**src/rtl/fir_tdm_nmux_if.sv**
```systemverilog
// Stream bundle for fir_tdm_nmux: a parallel multi-channel strobe in, one serialised word out.
// A word moves only on a clock edge where out_valid && out_ready; the producer holds the word
// stable until then. in_valid is a one-cycle strobe with no backpressure.
interface fir_tdm_nmux_if #(
  parameter int FILTERBITWIDTH = 20,
  parameter int NUM_CH         = 4,
  parameter int CH_BITS        = 2
);
  logic                             in_valid;
  logic [NUM_CH*FILTERBITWIDTH-1:0] in_data;
  logic                             out_ready;
  logic                             out_valid;
  logic [FILTERBITWIDTH-1:0]        out_data;
  logic [CH_BITS-1:0]               out_ch;
  logic                             out_first;
  logic                             out_last;

  modport master (
    input  in_valid, in_data, out_ready,
    output out_valid, out_data, out_ch, out_first, out_last
  );

  modport slave (
    output in_valid, in_data, out_ready,
    input  out_valid, out_data, out_ch, out_first, out_last
  );
endinterface

```
**src/rtl/fir_tdm_nmux.sv**
```systemverilog
// N-channel capture and time-division serialiser for the FIR datapath, with a static
// single-channel registered selector mode. The FSM state is visible on busy.
module fir_tdm_nmux #(
  parameter int FILTERBITWIDTH = 20,
  parameter int NUM_CH         = 4,
  parameter int CH_BITS        = 2
) (
  input  logic               clk,
  input  logic               rst,
  input  logic               mode,
  input  logic [CH_BITS-1:0] static_sel,
  fir_tdm_nmux_if.master     bus,
  output logic               overrun,
  output logic               busy
);
  localparam int W = FILTERBITWIDTH;
  localparam logic [CH_BITS-1:0] LAST_IDX = CH_BITS'(NUM_CH - 1);

  typedef enum logic {IDLE, SEND} state_t;

  state_t                state_q, state_d;
  logic [NUM_CH*W-1:0]   frame_q, frame_d;
  logic [CH_BITS-1:0]    idx_q, idx_d;
  logic                  valid_q, valid_d;
  logic [W-1:0]          data_q, data_d;
  logic [CH_BITS-1:0]    ch_q, ch_d;
  logic                  first_q, first_d;
  logic                  last_q, last_d;
  logic                  ovr_q, ovr_d;

  logic [CH_BITS-1:0]    sel_ch;
  logic [CH_BITS-1:0]    nxt_idx;
  logic                  xfer;
  logic                  last_xfer;
  logic                  load;

  always_comb begin
    // Out-of-range static indices fall back to channel 0, as the original selector did.
    sel_ch    = ({1'b0, static_sel} < (CH_BITS+1)'(NUM_CH)) ? static_sel : '0;
    xfer      = valid_q && bus.out_ready;
    last_xfer = xfer && (idx_q == LAST_IDX);
    nxt_idx   = idx_q + 1'b1;
    load      = 1'b0;

    state_d = state_q;
    frame_d = frame_q;
    idx_d   = idx_q;
    valid_d = valid_q;
    data_d  = data_q;
    ch_d    = ch_q;
    first_d = first_q;
    last_d  = last_q;
    ovr_d   = 1'b0;

    unique case (state_q)
      IDLE: begin
        if (mode) begin
          valid_d = bus.in_valid;
          data_d  = bus.in_data[int'(sel_ch)*W +: W];
          ch_d    = sel_ch;
          first_d = 1'b1;
          last_d  = 1'b1;
        end else if (bus.in_valid) begin
          load = 1'b1;
        end else begin
          valid_d = 1'b0;
        end
      end
      SEND: begin
        if (last_xfer) begin
          // A strobe coinciding with the final transfer chains the next frame without a gap.
          if (bus.in_valid) begin
            load = 1'b1;
          end else begin
            state_d = IDLE;
            valid_d = 1'b0;
          end
        end else begin
          if (xfer) begin
            idx_d   = nxt_idx;
            data_d  = frame_q[int'(nxt_idx)*W +: W];
            ch_d    = nxt_idx;
            first_d = 1'b0;
            last_d  = (nxt_idx == LAST_IDX);
          end
          ovr_d = bus.in_valid;
        end
      end
      default: state_d = IDLE;
    endcase

    if (load) begin
      state_d = SEND;
      frame_d = bus.in_data;
      idx_d   = '0;
      valid_d = 1'b1;
      data_d  = bus.in_data[W-1:0];
      ch_d    = '0;
      first_d = 1'b1;
      last_d  = 1'b0;
    end
  end

  always_ff @(posedge clk) begin
    if (rst) begin
      state_q <= IDLE;
      frame_q <= '0;
      idx_q   <= '0;
      valid_q <= 1'b0;
      data_q  <= '0;
      ch_q    <= '0;
      first_q <= 1'b0;
      last_q  <= 1'b0;
      ovr_q   <= 1'b0;
    end else begin
      state_q <= state_d;
      frame_q <= frame_d;
      idx_q   <= idx_d;
      valid_q <= valid_d;
      data_q  <= data_d;
      ch_q    <= ch_d;
      first_q <= first_d;
      last_q  <= last_d;
      ovr_q   <= ovr_d;
    end
  end

  assign bus.out_valid = valid_q;
  assign bus.out_data  = data_q;
  assign bus.out_ch    = ch_q;
  assign bus.out_first = first_q;
  assign bus.out_last  = last_q;
  assign overrun       = ovr_q;
  assign busy          = (state_q == SEND);
endmodule

```
**src/flat_wrapper.sv**
```systemverilog
// flat-port wrapper written by rule: the top's interface ports become plain ports
module fir_tdm_nmux_flat 
#(
  parameter int FILTERBITWIDTH = 20,
  parameter int NUM_CH         = 4,
  parameter int CH_BITS        = 2
)
  (clk, rst, mode, static_sel, overrun, busy, bus_in_valid, bus_in_data, bus_out_ready, bus_out_valid, bus_out_data, bus_out_ch, bus_out_first, bus_out_last);
  fir_tdm_nmux_if #(.FILTERBITWIDTH(FILTERBITWIDTH), .NUM_CH(NUM_CH), .CH_BITS(CH_BITS)) bus_i ();
  input  logic clk;
  input  logic rst;
  input  logic mode;
  input  logic [CH_BITS-1:0] static_sel;
  output logic overrun;
  output logic busy;
  input wire logic [$bits(bus_i.in_valid)-1:0] bus_in_valid;
  input wire logic [$bits(bus_i.in_data)-1:0] bus_in_data;
  input wire logic [$bits(bus_i.out_ready)-1:0] bus_out_ready;
  output wire logic [$bits(bus_i.out_valid)-1:0] bus_out_valid;
  output wire logic [$bits(bus_i.out_data)-1:0] bus_out_data;
  output wire logic [$bits(bus_i.out_ch)-1:0] bus_out_ch;
  output wire logic [$bits(bus_i.out_first)-1:0] bus_out_first;
  output wire logic [$bits(bus_i.out_last)-1:0] bus_out_last;
  assign bus_i.in_valid = bus_in_valid;
  assign bus_i.in_data = bus_in_data;
  assign bus_i.out_ready = bus_out_ready;
  assign bus_out_valid = bus_i.out_valid;
  assign bus_out_data = bus_i.out_data;
  assign bus_out_ch = bus_i.out_ch;
  assign bus_out_first = bus_i.out_first;
  assign bus_out_last = bus_i.out_last;
  fir_tdm_nmux #(.FILTERBITWIDTH(FILTERBITWIDTH), .NUM_CH(NUM_CH), .CH_BITS(CH_BITS)) u_core (.clk(clk), .rst(rst), .mode(mode), .static_sel(static_sel), .bus(bus_i), .overrun(overrun), .busy(busy));
endmodule
```
**config.mk**
```make
export PLATFORM = ihp-sg13g2
export DESIGN_NAME = fir_tdm_nmux_flat
export DESIGN_NICKNAME = d
export VERILOG_FILES = /design/src/rtl/fir_tdm_nmux_if.sv /design/src/rtl/fir_tdm_nmux.sv /design/src/flat_wrapper.sv
export SDC_FILE = /design/constraint.sdc
export NUM_CORES = 1
export LEC_CHECK = 0
export BUFFER_PORTS_ARGS = -buffer_cell sg13g2_buf_1
export CAP_MARGIN = 20
export CORE_ASPECT_RATIO = 1.4
export CORE_UTILIZATION = 40
export DETAILED_ROUTE_END_ITERATION = 8
export SLEW_MARGIN = 20
export SYNTH_ARGS = -nofsm -noshare
export SYNTH_HDL_FRONTEND = slang
export SYNTH_SLANG_ARGS = --single-unit
```
**constraint.sdc**
```tcl
create_clock -name clk -period 1.6 [get_ports clk]
set_input_delay 0 -clock clk [delete_from_list [all_inputs] [get_ports clk]]
set_output_delay 0 -clock clk [all_outputs]
set_load 0.05 [all_outputs]
```
==> flow_metrics.py, run 1 <==
metrics = {
    "run_status": {
        "run_status": "finished with violations",
        "violations": "fanout limit",
    },
    "sta": {
        "rsz0062_at_grt": "no",
        "min_period_ps": 1420,
        "period_share_pct": 89.0,
        "slew_headroom_pct": 82.0,
        "timing.fmax_mhz": 702,
        "hold_viol": 0,
        "drv_fanout": 1,
        "setup_viol": 0,
        "final-max-slew-violation-count": 0,
        "tns_ps": 0,
        "worstMarginPinSlew_ps": 452,
        "fin_skew_ps": 6.87,
    },
    "grt": {
        "antenna_found_initial": 0,
        "grt-busiest-layer": "Metal2",
        "grt_remaining_overflow": 0,
        "grt_first_pass_wirelength_um": 38600,
        "grt_use_total_pct": 8.23,
        "use_metal3_pct": 12.2,
        "grt_pass1_vias": 5795,
        "grt_max_degree": 17,
        "grt_util_metal2_pct": 21.6,
        "grtUsagemetal4_pct": 0.0759,
    },
    "critical_path": {
        "rr_startpoint": "u_core.busy",
        "end_kind": "flip-flop",
        "cp.arrival_ps": 1590,
        "cp_common_cell": "buf_1",
        "crit_fanout": 8,
        "startpoint": "u_core.busy",
        "startpoint_type": "flip-flop",
        "cpMaxStageDelayCell": "buf_1",
        "critPathTopFamily": "buffers and inverters",
        "worst-setup-path-type": "flip-flop to flip-flop",
        "max_stage_delay_ps": 280,
        "rrSetupSlack_ps": 180,
        "crit_chain": "buf_1 > nor2b_1 > buf_1 > a22oi_1 > and3_1 > o21ai_1",
        "worst-r2r-cell-count": 6,
        "cp_data_required_time_ps": 1770,
        "worst-path-buf-inv": 2,
        "worstReg2RegEnd": "u_core.bus.out_data[7]",
    },
    "floorplanning": {
        "rows": 52,
        "die-height_um": 233,
        "core_area_mm2": 0.0277,
        "nWellTaps": 0,
        "die_w_um": 177,
        "pin_count": 114,
        "start_util_pct": 40.4,
        "die_area_mm2": 0.0411,
    },
    "synth": {
        "yosys.area_share.simple_pct": 19.5,
        "synth_compound_area_share_pct": 16.6,
        "ys_ff_latch": 109,
        "synth_area_per_cell_um2": 16.5,
        "synth_xor_area_share_pct": 0.129,
        "yosysSeqAreaShare_pct": 47.6,
        "synthMuxAreaShare_pct": 7.75,
        "yosysWarnings": 1,
        "netlist_area_mm2": 0.0112,
        "synth_cell_types": 28,
        "synth_comb_area_leader": "simple AND/OR/NAND/NOR gates",
        "postSynthCellCount": 679,
    },
    "power": {
        "power_density_mw_per_mm2": 485,
        "peakVddDrop_mv": 8.46,
        "power_mw": 7.22,
        "cellLeakagePower_nw": 886,
    },
    "finish": {
        "area_growth_syn_to_layout_pct": 32.8,
        "most-common-layout-cells": "188 x buf_1, 166 x nand2_1, 109 x dfrbpq_1, 109 x tiehi, 96 x a21oi_1",
        "layoutNonFillerInstCount": 1032,
        "final_nets": 1118,
        "diodes": 0,
        "final_common_cell": "buf_1",
        "fillers": 1580,
        "drive_above_1_share_pct": 4.17,
        "final_cell_area_mm2": 0.0149,
        "fin_util_pct": 53.7,
    },
    "drt": {
        "totalWireLength_um": 24900,
        "wl_metal3_um": 10200,
        "vias": 5732,
        "drt-initial-drc-count": 303,
        "firstDrtPassIters": 4,
        "via_per_inst": 5.55,
        "dr_wl_metal4_um": 805,
        "drc": 0,
        "wl_per_cell_um": 24.2,
        "wl_metal2_um": 13900,
        "drtAntennaViolNets": 0,
    },
    "placement": {
        "dp.final_hpwl_um": 19200,
        "post-place-cells": 930,
        "io_buffers": 113,
        "place_congestion": 0.513,
        "post_dp_cell_area_mm2": 0.0128,
    },
    "clock_network": {
        "tritoncts": "built",
        "cts_root_buf": "buf_8",
        "numCtsBuffers": 17,
        "clk_latency_ps": 300,
        "cts_htree_levels": 4,
        "ctsLongestPathBuffers": 2,
        "clock_sinks": 109,
        "clk_pin_slew_ps": 30,
    },
    "min_path": {
        "hold_depth": 4,
        "holdPathEnd": "u_core.bus.out_first",
        "min_path_type": "input port to flip-flop",
        "hold_start": "bus_out_ready",
    },
    "flow_run": {
        "maxCapViolations": 0,
    },
}
[logic make-up (layout without fill, tap and decap cells)]
kind of cell | count (synthesis) | count (layout)
other | 1 | 109
AO/OA/AOI/OAI | 185 | 185
multiplexers | 27 | 27
flip-flops | 109 | 109
buffers and inverters | 87 | 332
AND/OR/NAND/NOR | 269 | 269
XOR/XNOR | 1 | 1
[how the worst max path moves through the flow]
stage                               to  slack (ps)  cells past startpoint
2_1_floorplan  u_core.bus.out_data[10]         320                      9
3_3_place_gp        u_core.frame_q[54]         180                      9
3_5_place_dp        u_core.frame_q[74]         180                      9
4_1_cts             u_core.frame_q[73]         170                      8
5_1_grt             u_core.frame_q[73]          10                      8
6_report        u_core.bus.out_data[7]         180                      6
[per-stage QoR]
| stage | worst slack (ps) | hold WS [ps] |
|---|---|---|
| 6_report | 176 | 71.7 |
| 5_1_grt | 10.1 | 70.6 |
| 4_1_cts | 166 | 49.5 |
| 3_5_place_dp | 183 | 181 |
| 3_3_place_gp | 185 | 178 |
| 2_1_floorplan | 317 | 106 |
[repair_timing]
| item | 4_1_cts | 5_1_grt |
|---|---|---|
| hold buffers | 82 | 0 |
| resized for setup | 0 | 1 |
| endpoints found under the hold margin | 100 | 0 |
| setup buffers | 0 | 0 |
| endpoints found under the setup margin | 0 | 6 |
[tightest hold or removal path: cells and delay by family]
kind / cells / cell delay (ps)
AO/OA/AOI/OAI: 1 / 90
buffers and inverters: 2 / 150
AND/OR/NAND/NOR: 1 / 70
[layout make-up]
class,instances,area [um^2],area share (%)
Inverter,23,125,0.841
Tie cell,109,791,5.31
Sequential cell,109,5340,35.9
Multi-Input combinational cell,482,4920,33.1
Clock inverter,3,16.3,0.110
Clock buffer,17,749,5.03
Timing Repair Buffer,289,2940,19.7
[sequential cells by signal (all words and copies together) (netlist names)]
signal	flops
u_core.bus.out_ch	2
u_core.bus.out_data	20
u_core.bus.out_first	1
u_core.bus.out_last	1
u_core.bus.out_valid	1
u_core.busy	1
u_core.frame_q	80
u_core.idx_q	2
u_core.overrun	1
[power breakdown]
| part | internal (mW) | total, mW | switching (mW) |
|---|---|---|---|
| registers | 3.92 | 3.98 | 0.0631 |
| logic | 0.407 | 0.964 | 0.557 |
| clock network | 1.50 | 2.28 | 0.773 |
[layer usage]
| metal | part of all wire, % | up-vias |
|---|---|---|
| Metal5 | 0 | - |
| Metal4 | 3.2 | 0 |
| Metal3 | 41 | 133 |
| Metal2 | 56 | 2563 |
| Metal1 | - | 3036 |
[cells in the mapped netlist]
cell / n / area share (%)
o21ai_1: 43 / 3.5
xnor2_1: 1 / 0.13
nand2_1: 166 / 11
inv_1: 23 / 1.1
mux2_1: 8 / 1.3
a21oi_1: 96 / 7.8
a22oi_1: 19 / 1.8
and2_1: 5 / 0.40
buf_4: 7 / 0.91
nand2b_1: 54 / 4.4
nor2_1: 4 / 0.26
and3_1: 4 / 0.45
nand3_1: 20 / 1.6
tiehi: 1 / 0.065
nor4_1: 1 / 0.097
a21o_1: 1 / 0.11
nand3b_1: 9 / 1.0
dfrbpq_1: 109 / 48
a21oi_2: 6 / 0.78
nand2_2: 1 / 0.097
buf_16: 3 / 1.2
nor2b_1: 2 / 0.16
a221oi_1: 20 / 2.6
buf_8: 10 / 2.1
buf_2: 13 / 1.1
buf_1: 31 / 2.0
mux4_1: 19 / 6.5
nor3_1: 3 / 0.24
Power figures use the tool's default switching activity.
==> run 2: changes to the inputs <==
--- a/config.mk
+++ b/config.mk
@@ -10,6 +10,7 @@
 export CORE_ASPECT_RATIO = 1.4
 export CORE_UTILIZATION = 40
 export DETAILED_ROUTE_END_ITERATION = 8
+export HOLD_SLACK_MARGIN = 0.08
 export SLEW_MARGIN = 20
 export SYNTH_ARGS = -nofsm -noshare
 export SYNTH_HDL_FRONTEND = slang
==> flow_metrics.py, run 2 (same netlist as run 1, synthesis figures left out) <==
metrics = {
    "run_status": {
        "run_status": "finished with violations",
        "violations": "fanout limit",
    },
    "critical_path": {
        "startpoint_type": "flip-flop",
        "cpMaxStageDelayCell": "dlygate4sd3_1",
        "crit_chain": "buf_1 > and2_1 > o21ai_1 > nor2_1 > nor4_1 > dlygate4sd3_1",
        "end_kind": "flip-flop",
        "cp_data_required_time_ps": 1780,
        "crit_fanout": 8,
        "max_stage_delay_ps": 400,
        "cp.arrival_ps": 1680,
        "worst-setup-path-type": "flip-flop to flip-flop",
    },
    "finish": {
        "largest_register_ffs": 80,
        "area_growth_syn_to_layout_pct": 33.1,
        "final_common_cell": "buf_1",
        "diodes": 0,
        "most-common-layout-cells": "187 x buf_1, 166 x nand2_1, 109 x dfrbpq_1, 109 x tiehi, 96 x a21oi_1",
        "final_nets": 1120,
        "regMostFlops": "u_core.frame_q",
        "drive_above_1_share_pct": 4.26,
    },
    "clock_network": {
        "cts_root_buf": "buf_8",
        "cts_htree_levels": 4,
        "clock_sinks": 109,
        "ctsLongestPathBuffers": 2,
        "clk_pin_slew_ps": 30,
        "numCtsBuffers": 17,
        "clk_latency_ps": 300,
        "tritoncts": "built",
    },
    "floorplanning": {
        "core_area_mm2": 0.0277,
        "nWellTaps": 0,
        "pin_count": 114,
        "rows": 52,
        "die_w_um": 177,
        "die-height_um": 233,
        "die_area_mm2": 0.0411,
        "start_util_pct": 40.4,
    },
    "grt": {
        "antenna_found_initial": 0,
        "grt_remaining_overflow": 0,
        "grt_max_degree": 17,
        "grt_pass1_vias": 5807,
        "grt_use_total_pct": 8.24,
        "grtUsagemetal4_pct": 0.0759,
        "grt-busiest-layer": "Metal2",
        "grt_first_pass_wirelength_um": 38600,
        "use_metal3_pct": 12.2,
        "grt_util_metal2_pct": 21.6,
    },
    "power": {
        "cellLeakagePower_nw": 885,
        "power_density_mw_per_mm2": 484,
        "power_mw": 7.22,
        "peakVddDrop_mv": 8.47,
    },
    "sta": {
        "drv_fanout": 1,
        "worstMarginPinSlew_ps": 455,
        "min_period_ps": 1500,
        "timing.fmax_mhz": 668,
        "slew_headroom_pct": 81.8,
        "fin_skew_ps": 6.46,
        "final-max-slew-violation-count": 0,
        "tns_ps": 0,
        "hold_viol": 0,
        "setup_viol": 0,
        "rsz0062_at_grt": "no",
        "period_share_pct": 93.6,
    },
    "drt": {
        "totalWireLength_um": 24900,
        "wl_per_cell_um": 24.1,
        "drtAntennaViolNets": 0,
        "via_per_inst": 5.55,
        "vias": 5735,
        "drc": 0,
        "drt-initial-drc-count": 293,
        "firstDrtPassIters": 4,
    },
    "placement": {
        "place_congestion": 0.513,
        "dp.final_hpwl_um": 19200,
        "io_buffers": 113,
    },
    "min_path": {
        "min_path_type": "input port to flip-flop",
    },
    "flow_run": {
        "maxCapViolations": 0,
    },
}
-- run 2: changes by cell type in the layout (fill, tap and decap cells not counted) --
cell / change
dlygate4sd3_1: +2
buf_1: -1
buf_2: +1
-- run 2: critical path: cells and delay by family (launching register included) --
family / cells / cell delay (ps)
buffers and inverters: 2 / 630
AND/OR/NAND/NOR: 3 / 320
flip-flops: 1 / 230
AO/OA/AOI/OAI: 1 / 200
-- run 2: power breakdown --
group | switching [mW] | internal, mW | total, mW
Combinational | 0.557 | 0.411 | 0.968
Sequential | 0.0629 | 3.92 | 3.98
Clock | 0.774 | 1.50 | 2.28
Total | 1.39 | 5.83 | 7.22
-- run 2: what timing repair did --
item / 4_1_cts / 5_1_grt
gates resized for setup: 0 / 2
setup endpoints to repair: 0 / 7
setup buffers: 0 / 0
hold endpoints to repair: 107 / 0
hold buffers: 84 / 0
-- run 2: layout make-up --
cell class | count | area (um^2)
fill | 1575 | 12800
clock buffer | 17 | 749
clock inverter | 3 | 16.3
inverter | 23 | 125
multi-input combinational | 482 | 4920
timing repair buffer | 291 | 2970
tie | 109 | 791
sequential | 109 | 5340
-- run 2: final timing paths --
kind	cells after the start	slack [ps]	to	start
worst max-delay path	6	100	u_core.bus.out_last	u_core.idx_q[1]
worst min-delay path	5	110	u_core.bus.out_ch[0]	mode
worst max register to register	6	100	u_core.bus.out_last	u_core.idx_q[1]
worst min register to register	2	300	u_core.frame_q[49]	u_core.frame_q[49]
-- run 2: stage by stage --
stage | instance area (um^2) | worst slack [ps] | instances | hold WS, ps | util, %
CTS | 14900 | 100 | 1034 | 93.7 | 53.8
floorplan | 12000 | 317 | 787 | 106 | -
global route | 14900 | 7.20 | 1034 | 146 | 53.8
finish | 14900 | 103 | 1034 | 110 | 53.8
detailed placement | 12800 | 183 | 930 | 181 | 46.1
global placement | 12800 | 185 | 930 | 178 | 46.1
-- run 2: routing by layer --
metal / share of wire [%] / wire length [um] / up-vias
Metal5: 0 / 0 / -
Metal4: 3.4 / 836 / 0
Metal3: 41 / 10200 / 151
Metal2: 56 / 13900 / 2544
Metal1: - / - / 3040
